### config.mk
export PLATFORM = asap7
export DESIGN_NAME = fetch_ctrl_flat
export DESIGN_NICKNAME = d
export VERILOG_FILES = /design/src/rtl/fetch_ctrl_pkg.sv /design/src/rtl/fetch_ctrl_if.sv /design/src/rtl/fetch_line_buf.sv /design/src/rtl/fetch_ctrl.sv /design/src/flat_wrapper.sv
export SDC_FILE = /design/constraint.sdc
export NUM_CORES = 1
export LEC_CHECK = 0
export BUFFER_PORTS_ARGS = -buffer_cell BUFx2_ASAP7_75t_R
export CAP_MARGIN = 20
export CORE_UTILIZATION = 50
export CORNER = BC
export DETAILED_ROUTE_END_ITERATION = 12
export PLACE_DENSITY = 0.86
export SLEW_MARGIN = 20
export SYNTH_ARGS = -nofsm -noshare
export SYNTH_HDL_FRONTEND = slang
export SYNTH_SLANG_ARGS = --single-unit
### constraint.sdc
# times in ps, capacitances in fF
create_clock -name clk -period 599 [get_ports clk]
set_input_delay 29.95 -clock clk [delete_from_list [all_inputs] [get_ports clk]]
set_output_delay 29.95 -clock clk [all_outputs]
set_load 0.5 [all_outputs]
### src/rtl/fetch_ctrl_pkg.sv
// Shared widths, FSM state encodings and tag helper for the fetch sequencer.
// Latency: n/a (types and constants only).
// Backpressure: n/a.
package fetch_ctrl_pkg;

    localparam int ADDR_LEN   = 32;
    localparam int INSN_LEN   = 32;
    localparam int LINE_LEN   = 4 * INSN_LEN;
    localparam int FC_TAG_LEN = ADDR_LEN - 4;

    typedef enum logic [2:0] {
        FC_IDLE  = 3'd0,
        FC_REQ   = 3'd1,
        FC_WAIT  = 3'd2,
        FC_DRAIN = 3'd3,
        FC_VALID = 3'd4
    } fc_state_t;

    // Line tag of a byte address: everything above the 16-byte line offset.
    function automatic logic [FC_TAG_LEN-1:0] tag_of(input logic [ADDR_LEN-1:0] addr);
        return addr[ADDR_LEN-1:4];
    endfunction

endpackage

### src/rtl/fetch_ctrl_if.sv
// Instruction-memory line request/response channel.
// Latency: n/a (wires only); one response per accepted request, in order.
// Backpressure: request held until req_ready; responses cannot be stalled.
interface fetch_ctrl_if;
    import fetch_ctrl_pkg::*;

    logic                 imem_req_valid;
    logic [ADDR_LEN-1:0]  imem_req_addr;
    logic                 imem_req_ready;
    logic                 imem_resp_valid;
    logic [LINE_LEN-1:0]  imem_resp_data;

    modport master (
        output imem_req_valid, imem_req_addr,
        input  imem_req_ready, imem_resp_valid, imem_resp_data
    );

    modport slave (
        input  imem_req_valid, imem_req_addr,
        output imem_req_ready, imem_resp_valid, imem_resp_data
    );

endinterface

### src/rtl/fetch_line_buf.sv
// Single 128-bit instruction line plus its tag, with a combinational hit compare.
// Latency: write visible the cycle after we; hit is combinational on lookup.
// Backpressure: none; caller decides when to write.
module fetch_line_buf
    import fetch_ctrl_pkg::*;
(
    input  logic                  clk,
    input  logic                  reset,
    input  logic                  we,
    input  logic [FC_TAG_LEN-1:0] wtag,
    input  logic [LINE_LEN-1:0]   wdata,
    input  logic [FC_TAG_LEN-1:0] lookup,
    output logic [LINE_LEN-1:0]   idata,
    output logic                  hit
);

    logic [FC_TAG_LEN-1:0] line_tag;

    // Capture a returned line and the tag it was fetched for.
    always_ff @(posedge clk) begin
        if (reset) begin
            idata    <= '0;
            line_tag <= '0;
        end else if (we) begin
            idata    <= wdata;
            line_tag <= wtag;
        end
    end

    assign hit = (lookup == line_tag);

endmodule

### src/rtl/fetch_ctrl.sv
// Fetch sequencer: owns pc, requests lines on a miss, streams hits, handles redirects.
// Latency: miss = accept + k response cycles + 1; hits stream one group per cycle.
// Backpressure: stall_if holds pc/idata in VALID; request held until imem_req_ready.
module fetch_ctrl
    import fetch_ctrl_pkg::*;
#(
    parameter logic [ADDR_LEN-1:0] ENTRY_POINT = {ADDR_LEN{1'b0}}
) (
    input  logic                 clk,
    input  logic                 reset,
    input  logic                 stall_if,
    input  logic                 prmiss,
    input  logic [ADDR_LEN-1:0]  jmpaddr,
    input  logic [ADDR_LEN-1:0]  npc,
    output logic [ADDR_LEN-1:0]  pc,
    output logic [LINE_LEN-1:0]  idata,
    output logic                 fetch_valid,
    fetch_ctrl_if.master         imem
);

    fc_state_t             state_q, state_d;
    logic [ADDR_LEN-1:0]   pc_q, pc_d;
    logic                  buf_we;
    logic                  hit;
    logic [FC_TAG_LEN-1:0] lookup_tag;

    // A redirect is checked against the buffered line, otherwise the sequential next pc.
    assign lookup_tag = prmiss ? tag_of(jmpaddr) : tag_of(npc);

    fetch_line_buf u_line_buf (
        .clk    (clk),
        .reset  (reset),
        .we     (buf_we),
        .wtag   (tag_of(pc_q)),
        .wdata  (imem.imem_resp_data),
        .lookup (lookup_tag),
        .idata  (idata),
        .hit    (hit)
    );

    // State and pc registers; reset abandons any outstanding request.
    always_ff @(posedge clk) begin
        if (reset) begin
            state_q <= FC_IDLE;
            pc_q    <= ENTRY_POINT;
        end else begin
            state_q <= state_d;
            pc_q    <= pc_d;
        end
    end

    // Next-state and pc selection; redirect outranks stall everywhere.
    always_comb begin
        state_d = state_q;
        pc_d    = pc_q;
        buf_we  = 1'b0;
        case (state_q)
            FC_IDLE: begin
                state_d = FC_REQ;
            end
            FC_REQ: begin
                if (prmiss) begin
                    // An accepted request still carries the old address, so its reply is stale.
                    pc_d = jmpaddr;
                    if (imem.imem_req_ready) state_d = FC_DRAIN;
                end else if (imem.imem_req_ready) begin
                    state_d = FC_WAIT;
                end
            end
            FC_WAIT: begin
                if (prmiss) begin
                    pc_d    = jmpaddr;
                    state_d = imem.imem_resp_valid ? FC_REQ : FC_DRAIN;
                end else if (imem.imem_resp_valid) begin
                    buf_we  = 1'b1;
                    state_d = FC_VALID;
                end
            end
            FC_DRAIN: begin
                if (prmiss) pc_d = jmpaddr;
                if (imem.imem_resp_valid) state_d = FC_REQ;
            end
            FC_VALID: begin
                if (prmiss) begin
                    pc_d = jmpaddr;
                    if (!hit) state_d = FC_REQ;
                end else if (!stall_if) begin
                    pc_d = npc;
                    if (!hit) state_d = FC_REQ;
                end
            end
            default: begin
                state_d = FC_IDLE;
            end
        endcase
    end

    assign pc                  = pc_q;
    assign fetch_valid         = (state_q == FC_VALID);
    assign imem.imem_req_valid = (state_q == FC_REQ);
    assign imem.imem_req_addr  = {pc_q[ADDR_LEN-1:4], 4'b0000};

endmodule

### src/flat_wrapper.sv
// flat-port wrapper written by rule: the top's interface ports become plain ports
module fetch_ctrl_flat import fetch_ctrl_pkg::*;
#(
    parameter logic [ADDR_LEN-1:0] ENTRY_POINT = {ADDR_LEN{1'b0}}
)
  (clk, reset, stall_if, prmiss, jmpaddr, npc, pc, idata, fetch_valid, imem_imem_req_valid, imem_imem_req_addr, imem_imem_req_ready, imem_imem_resp_valid, imem_imem_resp_data);
  fetch_ctrl_if imem_i ();
  input  logic clk;
  input  logic reset;
  input  logic stall_if;
  input  logic prmiss;
  input  logic [ADDR_LEN-1:0] jmpaddr;
  input  logic [ADDR_LEN-1:0] npc;
  output logic [ADDR_LEN-1:0] pc;
  output logic [LINE_LEN-1:0] idata;
  output logic fetch_valid;
  output wire logic [$bits(imem_i.imem_req_valid)-1:0] imem_imem_req_valid;
  output wire logic [$bits(imem_i.imem_req_addr)-1:0] imem_imem_req_addr;
  input wire logic [$bits(imem_i.imem_req_ready)-1:0] imem_imem_req_ready;
  input wire logic [$bits(imem_i.imem_resp_valid)-1:0] imem_imem_resp_valid;
  input wire logic [$bits(imem_i.imem_resp_data)-1:0] imem_imem_resp_data;
  assign imem_imem_req_valid = imem_i.imem_req_valid;
  assign imem_imem_req_addr = imem_i.imem_req_addr;
  assign imem_i.imem_req_ready = imem_imem_req_ready;
  assign imem_i.imem_resp_valid = imem_imem_resp_valid;
  assign imem_i.imem_resp_data = imem_imem_resp_data;
  fetch_ctrl #(.ENTRY_POINT(ENTRY_POINT)) u_core (.clk(clk), .reset(reset), .stall_if(stall_if), .prmiss(prmiss), .jmpaddr(jmpaddr), .npc(npc), .pc(pc), .idata(idata), .fetch_valid(fetch_valid), .imem(imem_i));
endmodule
### asap7_excerpts/config.mk
# Some lines of asap7/config.mk
# A value set with ?= is a default, which the design's own settings replace.
export DONT_USE_CELLS          = *x1p*_ASAP7* *xp*_ASAP7*
export DONT_USE_CELLS          += SDF* ICG*
export PLACE_DENSITY ?= 0.60
export MIN_ROUTING_LAYER       ?= M2
export MIN_CLK_ROUTING_LAYER   ?= M4
export MAX_ROUTING_LAYER       ?= M7
### asap7_excerpts/tech.lef
# Some lines of asap7/lef/asap7_tech_1x_201209.lef
LAYER M2
  TYPE ROUTING ;
  DIRECTION HORIZONTAL ;
  WIDTH 0.018 ;
  PITCH 0.045 0.036 ;
END M2
LAYER M3
  TYPE ROUTING ;
  DIRECTION VERTICAL ;
  PITCH 0.036 ;
  WIDTH 0.018 ;
END M3
LAYER M4
  TYPE ROUTING ;
  DIRECTION HORIZONTAL ;
  PITCH 0.048 ;
  WIDTH 0.024 ;
END M4
LAYER M5
  TYPE ROUTING ;
  DIRECTION VERTICAL ;
  PITCH 0.048 ;
  WIDTH 0.024 ;
END M5
LAYER M6
  TYPE ROUTING ;
  DIRECTION HORIZONTAL ;
  PITCH 0.064 ;
  WIDTH 0.032 ;
END M6
LAYER M7
  TYPE ROUTING ;
  DIRECTION VERTICAL ;
  PITCH 0.064 ;
  WIDTH 0.032 ;
  TYPE ROUTING ;
  DIRECTION VERTICAL ;
END M7
# Some lines of asap7/lef/asap7sc7p5t_28_R_1x_220121a.lef
SITE asap7sc7p5t
  CLASS CORE ;
  SIZE 0.054 BY 0.270 ;
END asap7sc7p5t
### asap7_excerpts/setRC.tcl
# Some lines of asap7/setRC.tcl
# kohm/um and fF/um, for estimates until the routed wires are extracted.
set_layer_rc -layer M2 -resistance 4.62311E-02 -capacitance 1.84542E-01
set_layer_rc -layer M3 -resistance 3.63251E-02 -capacitance 1.53955E-01
set_layer_rc -layer M4 -resistance 2.03083E-02 -capacitance 1.89434E-01
set_layer_rc -layer M5 -resistance 1.93005E-02 -capacitance 1.71593E-01
set_layer_rc -layer M6 -resistance 1.18619E-02 -capacitance 1.76146E-01
set_layer_rc -layer M7 -resistance 1.25311E-02 -capacitance 1.47030E-01
set_wire_rc -signal -resistance 3.23151E-02 -capacitance 1.73323E-01
set_wire_rc -clock -resistance 5.13971E-02 -capacitance 1.44549E-01
### asap7_excerpts/cells.lib
/* Parts of the Liberty data used for synthesis and timing (excerpt, values as in the source).
   Cells: for some kinds of gate, the type with the most instances after synthesis (run 1). It also
   covers part of the worst setup path after layout (run 1). Some of that path's arcs have their
   delay table, with only the index points near the path's slews and loads. Units and nominal
   conditions, the same in each file, are given once. Other cells, attributes and tables are
   omitted. */
/* asap7/lib/NLDM/asap7sc7p5t_INVBUF_RVT_FF_nldm_220122.lib.gz */
library (asap7sc7p5t_INVBUF_RVT_FF_nldm_211120) {
  delay_model : table_lookup;
  capacitive_load_unit (1,ff);
  leakage_power_unit : "1pW";
  time_unit : "1ps";
  voltage_unit : "1V";
  nom_temperature : 0;
  nom_voltage : 0.77;
  operating_conditions (PVT_0P77V_0C) {
    process : 1;
    temperature : 0;
    voltage : 0.77;
  }
  lu_table_template (delay_template_7x7_x1) {
    variable_1 : input_net_transition;
    variable_2 : total_output_net_capacitance;
  }
  cell (BUFx2_ASAP7_75t_R) {
    area : 0.0729;
    leakage_power () {
      value : 86.9786;
    }
    pin (Y) {
      direction : output;
      function : "A";
      max_capacitance : 92.16;
    }
    pin (A) {
      direction : input;
      capacitance : 0.577042;
    }
  }
  cell (BUFx6f_ASAP7_75t_R) {
    area : 0.1458;
    pin (Y) {
      direction : output;
      function : "A";
      max_capacitance : 184.32;
      timing () {
        related_pin : "A";
        timing_sense : positive_unate;
        timing_type : combinational;
        cell_rise (delay_template_7x7_x1) {
          index_1 ("160, 320");
          index_2 ("23.04, 46.08");
          values ( \
            "39.6278, 50.11", \
            "46.8083, 57.3144" \
          );
        }
      }
    }
    pin (A) {
      direction : input;
      capacitance : 1.33316;
    }
  }
  cell (INVx1_ASAP7_75t_R) {
    area : 0.04374;
    leakage_power () {
      value : 32.6162;
    }
    pin (Y) {
      direction : output;
      function : "!A";
      max_capacitance : 46.08;
    }
    pin (A) {
      direction : input;
      capacitance : 0.683716;
    }
  }
}
/* asap7/lib/NLDM/asap7sc7p5t_OA_RVT_FF_nldm_211120.lib.gz */
library (asap7sc7p5t_OA_RVT_FF_nldm_211120) {
  cell (OA211x2_ASAP7_75t_R) {
    area : 0.11664;
    leakage_power () {
      value : 109.87;
    }
    pin (Y) {
      direction : output;
      function : "(A1 * B * C) + (A2 * B * C)";
      max_capacitance : 92.16;
    }
    pin (A1) {
      direction : input;
      capacitance : 0.541166;
    }
    pin (A2) {
      direction : input;
      capacitance : 0.570419;
    }
    pin (B) {
      direction : input;
      capacitance : 0.437017;
    }
    pin (C) {
      direction : input;
      capacitance : 0.447261;
    }
  }
}
/* asap7/lib/NLDM/asap7sc7p5t_SIMPLE_RVT_FF_nldm_211120.lib.gz */
library (asap7sc7p5t_SIMPLE_RVT_FF_nldm_250407) {
  lu_table_template (delay_template_7x7) {
    variable_1 : input_net_transition;
    variable_2 : total_output_net_capacitance;
  }
  cell (AND3x1_ASAP7_75t_R) {
    area : 0.08748;
    pin (Y) {
      direction : output;
      function : "(A * B * C)";
      max_capacitance : 46.08;
      timing () {
        related_pin : "C";
        timing_sense : positive_unate;
        timing_type : combinational;
        cell_fall (delay_template_7x7) {
          index_1 ("20, 40");
          index_2 ("2.88, 5.76");
          values ( \
            "21.5274, 28.2997", \
            "25.6933, 32.5355" \
          );
        }
      }
    }
    pin (A) {
      direction : input;
      capacitance : 0.653322;
    }
    pin (B) {
      direction : input;
      capacitance : 0.612447;
    }
    pin (C) {
      direction : input;
      capacitance : 0.645417;
    }
  }
  cell (NAND2x2_ASAP7_75t_R) {
    area : 0.1458;
    pin (Y) {
      direction : output;
      function : "(!A) + (!B)";
      max_capacitance : 92.16;
      timing () {
        related_pin : "B";
        timing_sense : negative_unate;
        timing_type : combinational;
        cell_rise (delay_template_7x7) {
          index_1 ("20, 40, 80");
          index_2 ("46.08, 92.16");
          values ( \
            "71.1516, 132.055", \
            "78.1597, 139.102", \
            "92.3147, 153.208" \
          );
        }
      }
    }
    pin (A) {
      direction : input;
      capacitance : 2.09909;
    }
    pin (B) {
      direction : input;
      capacitance : 2.22176;
    }
  }
  cell (OR2x2_ASAP7_75t_R) {
    area : 0.08748;
    cell_leakage_power : 106.799;
    leakage_power () {
      value : 106.799;
    }
    pin (Y) {
      direction : output;
      function : "(A) + (B)";
      max_capacitance : 92.16;
      timing () {
        related_pin : "B";
        timing_sense : positive_unate;
        timing_type : combinational;
        cell_rise (delay_template_7x7) {
          index_1 ("40, 80");
          index_2 ("1.44, 2.88, 5.76");
          values ( \
            "21.6832, 24.0893, 28.3038", \
            "26.7702, 29.2902, 33.576" \
          );
        }
      }
    }
    pin (A) {
      direction : input;
      capacitance : 0.574119;
    }
    pin (B) {
      direction : input;
      capacitance : 0.572042;
    }
  }
}
/* asap7/lib/NLDM/asap7sc7p5t_SEQ_RVT_FF_nldm_220123.lib */
library (asap7sc7p5t_SEQ_RVT_FF_nldm_220123) {
  lu_table_template (delay_template_7x7) {
    variable_1 : input_net_transition;
    variable_2 : total_output_net_capacitance;
  }
  cell (DFFHQNx1_ASAP7_75t_R) {
    area : 0.2916;
    leakage_power () {
      value : 150.698;
    }
    pin (QN) {
      direction : output;
      function : "IQN";
      max_capacitance : 46.08;
      timing () {
        related_pin : "CLK";
        timing_sense : non_unate;
        timing_type : rising_edge;
        cell_rise (delay_template_7x7) {
          index_1 ("10, 20, 40");
          index_2 ("5.76, 11.52");
          values ( \
            "53.2093, 69.1807", \
            "55.7888, 71.7458", \
            "59.4977, 75.4545" \
          );
        }
      }
    }
    pin (CLK) {
      direction : input;
      capacitance : 0.52201;
    }
    pin (D) {
      direction : input;
      capacitance : 0.62135;
    }
    ff (IQN,IQNN) {
      clocked_on : "CLK";
      next_state : "!D";
    }
  }
}
# ---- Cells and area after synthesis (run 1), for the excerpt's cell types
# cell n total_area_um2
set synth_cell_usage {}
lappend synth_cell_usage {DFFHQNx1 191 55.696}
lappend synth_cell_usage {OA211x2 187 21.812}
lappend synth_cell_usage {INVx1 185 8.092}
lappend synth_cell_usage {OR2x2 145 12.685}
lappend synth_cell_usage {BUFx2 101 7.363}
lappend synth_cell_usage {AND3x1 5 0.437}
lappend synth_cell_usage {BUFx6f 1 0.146}
lappend synth_cell_usage {{types not in the excerpt (24)} 229 23.751}
lappend synth_cell_usage {total 1044 129.981}

# ---- Slew, load and delay along the final worst setup path (run 1)
# Loads are pin plus wire capacitance. Wire resistance can move a delay away from a plain table lookup.
dict set report layout_launch {
  kind {flip-flop to flip-flop}
  launch_clk_at_ps 62.4
}
# cell arc edge_in_out input_wire_delay_ps input_slew_ps fanout output_load_fF arc_delay_ps
set layout_path_arcs {}
lappend layout_path_arcs {DFFHQNx1 {CLK to QN} {rise to rise} 0.0 14.6 9 8.52 61.3}
lappend layout_path_arcs {NOR2x1 {A to Y} {rise to fall} 1.4 60.4 2 1.77 20.7}
lappend layout_path_arcs {AND3x1 {C to Y} {fall to fall} 0.2 28.4 4 4.63 27.1}
lappend layout_path_arcs {NAND2x2 {B to Y} {fall to rise} 0.5 26.9 78 66.15 86.6}
lappend layout_path_arcs {BUFx6f {A to Y} {rise to rise} 22.4 234.0 54 38.46 43.5}
lappend layout_path_arcs {OR2x2 {B to Y} {rise to rise} 14.2 65.6 1 0.70 23.7}
lappend layout_path_arcs {OA211x2 {B to Y} {rise to rise} 0.1 7.6 1 1.10 19.8}
dict set report layout_path_end {
  arrival_ps 384.1
  required_ps 652.3
  path_slack_ps 268.2
}

==> run metrics, run 1 <==
status finished, final reports clean; largest cells by area after synthesis DFFHQNx1, OA211x2, OR2x2; GPL Wtd Cong 0.571; DRC errors left 0; IO buf count 387; number of global-route vias before repair 10000; core area 256 µm²; TNS Setup 0 ps; sequential area share after synthesis between 40% and 50%; min-delay worst type input pin to flip-flop; Pre-antenna DRT Iters 4; Arr. time, crit path 384 ps; CTS sink cnt 191; dpl cells 1450; post-synth cell types 31; Fin. Hold Viols 0; Routed M3 length 1.66 mm; largest net degree at the start of global routing 94; crit path max fanout 78; drt wl/cell 2.24 µm; Post-synth top flop DFFHQNx1; post-CTS sizing 0; Worst Skew 5.54 ps; Skew-Pair Late Insertion Delay 65 ps; Post-CTS Setup Bufs 0; final setup fails 0; type of origin of the critical path flip-flop; Tcrit/Tclk final a little under three fifths; crit path to u_core.u_line_buf.idata[73]; CTS clk-pin slew, worst paths 16 ps; Area Growth Syn to Fin 32.0%; minimum clock period 331 ps; Vias ~11000; Slew Viols, Final 0; combinational power share 28.8%; P_int 0.988 mW; Max VDD drop 3.50 mV; ANT nets after route 0; initial drt markers approximately 360; Clock Power Share 29.9%; Worst setup EP type flip-flop; Worst R2R Setup Slack about 270 ps; Power per Cell Area 8330 mW/mm²; syn_area_per_cell 0.125 µm²; share of the synthesized area in the top cell type between 40 and 50%; WP data required between 600 and 700 ps; Flop pwr share ~41%; WL M4 617 µm; clk buf depth 2; GRT Util Overall between 10% and 20%; CP Class flip-flop to flip-flop; CTS buffer count 17; Synth Instances 1044; RSZ-0062 raised after global routing false; fmax about 3000 MHz; Yosys reg bits 191; # H-tree levels 4; number of fill cells 1128; CTS tree done; Net Sw Frac 30.8%; Layout Utilization 66.9%; first-pass GRT wire length around 5.1 mm; Slew HR 23.5%; Die Ht 18.1 µm; Sw Pwr 0.441 mW; num ports 392; asr flop ratio synth 0%; final WL 3.61 mm; worst flop-to-flop path startpoint u_core.state_q[1]; die area approximately 330 µm²; share of layout cells above drive strength 1 64.5%; antenna cells 0; final cell count without fillers 1613; total of max-cap violations 0; M2 wire length 1.16 mm; Layout Nets between 1500 and 2000; CTS root buffer BUFx4; Synth Warn # 1; CP Launch Point u_core.state_q[1]; Reg-to-Reg End u_core.u_line_buf.idata[73]; Post-Syn Area between 100 and 150 µm²; Pleak 119 nW; global route overflow 0; Initial Util 50.7%; r2r worst-path depth 6; hpwl dp between 2 and 2.5 mm; area leader, netlist DFFHQNx1; Worst Tran Pin Value 245 ps; # rows 59; # hold bufs at CTS 90; Vias/cell ~7; Die Span X between 15 and 20 µm
==> critical path: stages, from the launching register on <==
cell,delay (ps)
DFFHQNx1,61
NOR2x1,21
AND3x1,27
NAND2x2,87
BUFx6f,44
OR2x2,24
OA211x2,20
==> layer usage <==
metal | track usage, % | vias up | part of all wire, %
M3 | 23.2 | 984 | 46
M6 | 0 | 0 | 0
M4 | 5.44 | 179 | 17
M5 | 3.72 | 0 | 4.6
M2 | 27.6 | 5760 | 32
M1 | - | 4241 | -
M7 | 0 | - | 0
==> power groups by stage <==
stage | logic [mW] | clock network (mW) | registers, mW
floorplan | 0.286 | 0 | 0.602
global placement | 0.376 | 0 | 0.607
detailed placement | 0.380 | 0 | 0.608
CTS | 0.403 | 0.429 | 0.591
global route | 0.429 | 0.442 | 0.592
finish | 0.411 | 0.427 | 0.590
==> flip-flops by register name, summed over array words and instances, names as in the netlist <==
| name | flops |
|---|---|
| u_core.pc | 32 |
| u_core.state_q | 3 |
| u_core.u_line_buf.idata | 128 |
| u_core.u_line_buf.line_tag | 28 |
==> cells in the final DEF (no fill, tap or decap), types with 4 or more instances in the layout <==
| cell type | n |
|---|---|
| AND2x2 | 53 |
| AND3x1 | 5 |
| AO21x1 | 49 |
| AOI211x1 | 15 |
| BUFx10 | 16 |
| BUFx2 | 518 |
| BUFx6f | 4 |
| CKINVDCx10 | 4 |
| DFFHQNx1 | 191 |
| INVx1 | 184 |
| NAND2x1 | 51 |
| NOR2x1 | 7 |
| OA211x2 | 187 |
| OAI22x1 | 4 |
| OR2x2 | 145 |
| OR4x1 | 5 |
| TIELOx1 | 4 |
| XNOR2x2 | 8 |
| XOR2x2 | 7 |
==> worst min-delay path by stage <==
stage          slack, ps                     endpoint  depth (start not counted)                     from
2_1_floorplan         39                 u_core.pc[0]                          1             u_core.pc[0]
3_3_place_gp          40                u_core.pc[19]                          1            u_core.pc[19]
3_5_place_dp          40                u_core.pc[19]                          1            u_core.pc[19]
4_1_cts             0.02  u_core.u_line_buf.idata[82]                          3  imem_imem_resp_data[82]
5_1_grt            0.005  u_core.u_line_buf.idata[76]                          3  imem_imem_resp_data[76]
6_report               2  u_core.u_line_buf.idata[76]                          3  imem_imem_resp_data[76]
==> through the flow <==
step / total power, mW / setup slack, ps / instance area (µm²) / hold slack (ps)
floorplan: 0.888 / 361 / 130 / 39.0
global placement: 0.984 / 261 / 154 / 40.0
detailed placement: 0.988 / 255 / 154 / 40.0
CTS: 1.42 / 282 / 169 / 0.0150
global route: 1.46 / 253 / 172 / 0.00545
finish: 1.43 / 268 / 172 / 1.77
==> layout make-up <==
cell class                 instances  area, µm²  share of cell area, %
clock inverter                    14       4.11                   2.40
inverter                         186       8.16                   4.76
tap                              118       3.44                   2.01
clock buffer                      18       3.48                   2.03
multi-input combinational        560       58.1                   33.9
sequential                       191       55.7                   32.5
timing repair buffer             522       38.3                   22.4
tie                                4      0.175                  0.102
==> cells by family after synthesis <==
kind of cell / synth area share [%]
AOI/OAI and AO/OA: 24.3
and+or+nand+nor: 18.6
xor gates and xnor gates: 1.85
other: 0.0337
buffers and inverters: 12.5
DFF: 42.8
==> cell usage after synthesis (7+ instances only) <==
| library cell | count |
|---|---|
| BUFx2 | 101 |
| DFFHQNx1 | 191 |
| INVx1 | 185 |
| AO21x1 | 49 |
| AND2x2 | 53 |
| XNOR2x2 | 8 |
| OR2x2 | 145 |
| XOR2x2 | 7 |
| AOI211x1 | 15 |
| NOR2x1 | 7 |
| OA211x2 | 187 |
| NAND2x1 | 52 |
(Power assumes the default switching activity.)
==> inputs of run 2 (changes only) <==
clock period = 320 ps   (was 599 ps; I/O delays follow)
==> run 2 against run 1 <==
  * Fmax grew 17%
  * Global-route usage grew 2.8 points
  * Clock skew shrank 0.17 ps
  * Via count grew 12%
  * First-iteration DRC count shrank 9.6%
  * Flip-flop and latch count is the same
  * Worst setup slack lost 230 ps
  * Critical path type unchanged
  * Critical endpoint is now u_core.pc[10]
  * Largest cell class unchanged
==> run metrics, run 2 (same netlist as run 1, synthesis figures left out) <==
Worst R2R Setup Slack 38 ps; # H-tree levels 4; first-pass GRT wire length 6.29 mm; min-delay worst type input pin to flip-flop; max FFs per register 128; share of layout cells above drive strength 1 68.6%; Tcrit/Tclk final 88.1%; M3 Usage GRT 31.8%; Skew-Pair Late Insertion Delay 65 ps; Slew HR a little over two fifths; Initial Util 50.7%; WP data required around 380 ps; initial drt markers 322; fmax 3550 MHz; Area Growth Syn to Fin 42.8%; number of global-route vias before repair 11800; CTS root buffer BUFx4; final setup fails 0; ANT nets after route 0; total of max-cap violations 0; num ports between 300 and 400; final cell count without fillers 1806; status finished, final reports clean; die area around 330 µm²; CP Class flip-flop to flip-flop; CTS sink cnt 191; clk buf depth 2; Arr. time, crit path 338 ps; hpwl dp approximately 2.5 mm; global route overflow 0; Worst Tran Pin Value ~180 ps; Die Span X 18.1 µm; Vias between 10000 and 15000; Die Ht 18.1 µm; TNS Setup 0 ps; RSZ-0062 raised after global routing false; most frequent cells in the layout BUFx2, DFFHQNx1, OA211x2; dpl cells 1460; Power per Cell Area 14900 mW/mm²; Layout Nets ~1900; minimum clock period approximately 280 ps; type of origin of the critical path flip-flop; M2 Usage GRT 31.9%; Largest Register u_core.u_line_buf.idata; DRC errors left 0; Fin. Hold Viols 0; Pleak 128 nW; drt wl/cell roughly 2.4 µm; CTS buffer count 17; CTS clk-pin slew, worst paths 15 ps; GRT Util Overall around 15%; Worst Skew between 5 and 6 ps; post-CTS sizing 0; dpl ws roughly 44 ps; IO buf count 387; Max VDD drop 6.19 mV; CTS tree done; Worst setup EP type flip-flop; GR Util M4 under 10%; largest net degree at the start of global routing 90; GRT Max-Usage Layer M2; Slew Viols, Final 0; antenna cells 0; GPL Wtd Cong 0.563; Pre-antenna DRT Iters 4; # rows 59; Vias/cell 6.90; worst setup margin 38.1 ps; final WL 4.27 mm; core area 256 µm²; commonest non-fill, non-tap cell in the layout BUFx2; crit path max fanout 32
-- run 2: stage by stage --
stage / power [mW] / area, µm² / hold slack (ps) / util, %
floorplan: 1.66 / 130 / 29.1 / -
global placement: 1.84 / 155 / 40.1 / 60.6
detailed placement: 1.85 / 155 / 40.0 / 60.6
CTS: 2.73 / 185 / -9.54 / 72.0
global route: 2.82 / 186 / 0.0277 / 72.4
finish: 2.76 / 186 / 2.57 / 72.4
-- run 2: layout make-up --
| class | count | area, µm² |
|---|---|---|
| Clock buffer | 18 | 3.48 |
| Clock inverter | 14 | 3.97 |
| Fill cell | 911 | 70.7 |
| Inverter | 186 | 8.16 |
| Multi-Input combinational cell | 560 | 58.1 |
| Sequential cell | 191 | 55.7 |
| Tap cell | 118 | 3.44 |
| Tie cell | 4 | 0.175 |
| Timing Repair Buffer | 715 | 52.6 |
-- run 2: final timing paths --
path	from	end	depth (start not counted)
worst max-delay path	u_core.state_q[1]	u_core.pc[10]	7
worst max register to register	u_core.state_q[1]	u_core.pc[10]	7
worst min register to register	u_core.u_line_buf.idata[18]	u_core.u_line_buf.idata[18]	2
worst min-delay path	imem_imem_resp_data[53]	u_core.u_line_buf.idata[53]	4
-- run 2: routing by layer --
| metal | routed length [µm] | vias up |
|---|---|---|
| M7 | 0 | - |
| M5 | 178 | 0 |
| M3 | 2080 | 1291 |
| M6 | 0 | 0 |
| M2 | 1320 | 6344 |
| M1 | - | 4627 |
| M4 | 696 | 197 |
-- run 2: critical path, stage by stage, from the launching register on --
cell and delay, ps:
DFFHQNx1 59, NAND2x1 33, AO21x1 21, OAI22x1 50, OA211x2 59, BUFx2 16
AOI211x1 11, BUFx2 17
-- run 2: repair_timing --
| item | 4_1_cts | 5_1_grt |
|---|---|---|
| setup buffers | 0 | 0 |
| hold endpoints to repair | 161 | 14 |
| hold buffers | 299 | 15 |
-- run 2: power by group --
group	switching [mW]	leakage, nW	internal (mW)
Sequential	0.0505	31.4	1.06
Clock	0.445	5.22	0.360
Combinational	0.369	91.6	0.478
Total	0.864	128	1.90
==> inputs of run 3 (changes only) <==
--- a/config.mk
+++ b/config.mk
@@ -9,6 +9,9 @@
 export CAP_MARGIN = 20
-export CORE_UTILIZATION = 50
+export CELL_PAD_IN_SITES_DETAIL_PLACEMENT = 1
+export CELL_PAD_IN_SITES_GLOBAL_PLACEMENT = 1
+export CORE_UTILIZATION = 38
 export CORNER = BC
+export CTS_CLUSTER_SIZE = 28
 export DETAILED_ROUTE_END_ITERATION = 12
-export PLACE_DENSITY = 0.86
+export PLACE_DENSITY = 0.87
 export SLEW_MARGIN = 20
==> constraint.sdc (replaced) <==
# times in ps, capacitances in fF
create_clock -name clk -period 320 [get_ports clk]
set_input_delay 48 -clock clk [delete_from_list [all_inputs] [get_ports clk]]
set_output_delay 48 -clock clk [all_outputs]
set_load 0.5 [all_outputs]
==> run 3 against run 2 <==
  * Sequential power about the same
  * Register-to-register slack better by 28 ps
  * Non-clock buffer count down 302
  * Sequential share of layout area up 4.0 points
  * Global-route usage down 4.7 points
  * Core utilization down 24 points
  * Power down 3.1%
  * Flip-flop and latch count unchanged
  * Combinational power down 15%
  * Hold slack better by 8.4 ps
  * Critical path type unchanged
  * Critical endpoint is now u_core.pc[30]
==> run metrics, run 3 (same netlist as run 1, synthesis figures left out) <==
crit-path cells NAND2x1 > AO21x1 > OAI22x1 > OA211x2 > AO21x1 > AND2x2; antenna cells 0; IO buf count between 300 and 400; # H-tree levels 4; post-route cell area roughly 160 µm²; hpwl dp 2.81 mm; Tcrit/Tclk final between 70% and 80%; Power per Cell Area ~16000 mW/mm²; CTS sink cnt 191; global route overflow 0; GRT Max-Usage Layer M2; Pleak 116 nW; Fin. Hold Viols 0; Min Hold Slack 11.0 ps; first-pass GRT wire length 5.38 mm; drt wl/cell 2.42 µm; CP max stage cell DFFHQNx1; GPL Wtd Cong 0.567; Max VDD drop about 5 mV; RSZ-0062 raised after global routing false; largest net degree at the start of global routing 40; Initial Util 38.3%; share of layout cells above drive strength 1 between 60% and 70%; CTS buffer count 17; core area 339 µm²; WP data required 381 ps; commonest non-fill, non-tap cell in the layout BUFx2; min-delay worst type input pin to flip-flop; final cell count without fillers 1522; number of global-route vias before repair 10100; Area Growth Syn to Fin 25.9%; M2 Usage GRT 22.5%; dpl cells between 1000 and 1500; Slew HR between 60% and 70%; Largest Register u_core.u_line_buf.idata; CP Class flip-flop to flip-flop; Worst setup EP type flip-flop; initial drt markers 164; GRT Util Overall around a tenth; Worst Skew 4.81 ps; Die Ht approximately 20 µm; GR Util M4 around 4.6%; minimum clock period between 200 and 300 ps; final setup fails 0; Critical Path Most Common Cell AO21x1; CTS tree done; Vias 10500; CTS clk-pin slew, worst paths 14 ps; Vias/cell 6.92; Pre-antenna DRT Iters 4; most frequent cells in the layout BUFx2, DFFHQNx1, OA211x2; die area approximately 420 µm²; Slew Viols, Final 0; M3 Usage GRT roughly 20%; Post-CTS Setup Bufs 0; clk buf depth 2; Skew-Pair Late Insertion Delay approximately 66 ps; CP max stage delay around 59 ps; CP delay by family, top compound AO/OA/AOI/OAI gates; max FFs per register 128; final WL 3.68 mm; num ports a little under 400; CP bufs+invs 0; ANT nets after route 0; total of max-cap violations 0; CTS root buffer BUFx4; # hold bufs at CTS 0; Layout Nets 1571; Area after DPL 157 µm²; fmax 3940 MHz; DRC errors left 0; post-CTS sizing 0; Arr. time, crit path between 300 and 400 ps; type of origin of the critical path flip-flop; Worst Tran Pin Value 122 ps; Final Power 2.67 mW; status finished, final reports clean; TNS Setup 0 ps; crit path max fanout 25; # rows 68; Die Span X 20.5 µm
-- run 3: per-stage QoR --
stage	util, %	worst slack, ps
after floorplan	-	63.5
after global placement	46.3	6.83
after detailed placement	46.3	3.09
after CTS	48.2	69.1
after global routing	48.2	60.7
final	48.2	66.1
-- run 3: area by class of cell --
class | count | area, µm²
Tie cell | 4 | 0.175
Timing Repair Buffer | 413 | 30.8
Clock inverter | 9 | 1.62
Multi-Input combinational cell | 560 | 58.1
Clock buffer | 23 | 5.02
Fill cell | 2370 | 175
Inverter | 186 | 8.16
Tap cell | 136 | 3.97
Sequential cell | 191 | 55.7
-- run 3: path summary, 6_finish.rpt --
path                startpoint            end  slack (ps)  cells after the start
min reg2reg       u_core.pc[3]   u_core.pc[3]          40                      1
max reg2reg  u_core.state_q[1]  u_core.pc[30]          66                      6
min                      reset  u_core.pc[19]          11                      2
max          u_core.state_q[1]  u_core.pc[30]          66                      6
-- run 3: power breakdown --
part           internal [mW]  total (mW)  switching [mW]  leakage [nW]
Combinational          0.395       0.722           0.327          78.9
Sequential              1.06        1.11          0.0480          31.4
Clock                  0.469       0.846           0.376          5.65
Total                   1.92        2.67           0.751           116
-- run 3: layer usage --
| metal | wire length (µm) | share of wire, % |
|---|---|---|
| M2 | 1330 | 36 |
| M3 | 1630 | 44 |
| M4 | 526 | 14 |
| M5 | 192 | 5.2 |
| M6 | 0 | 0 |
| M7 | 0 | 0 |
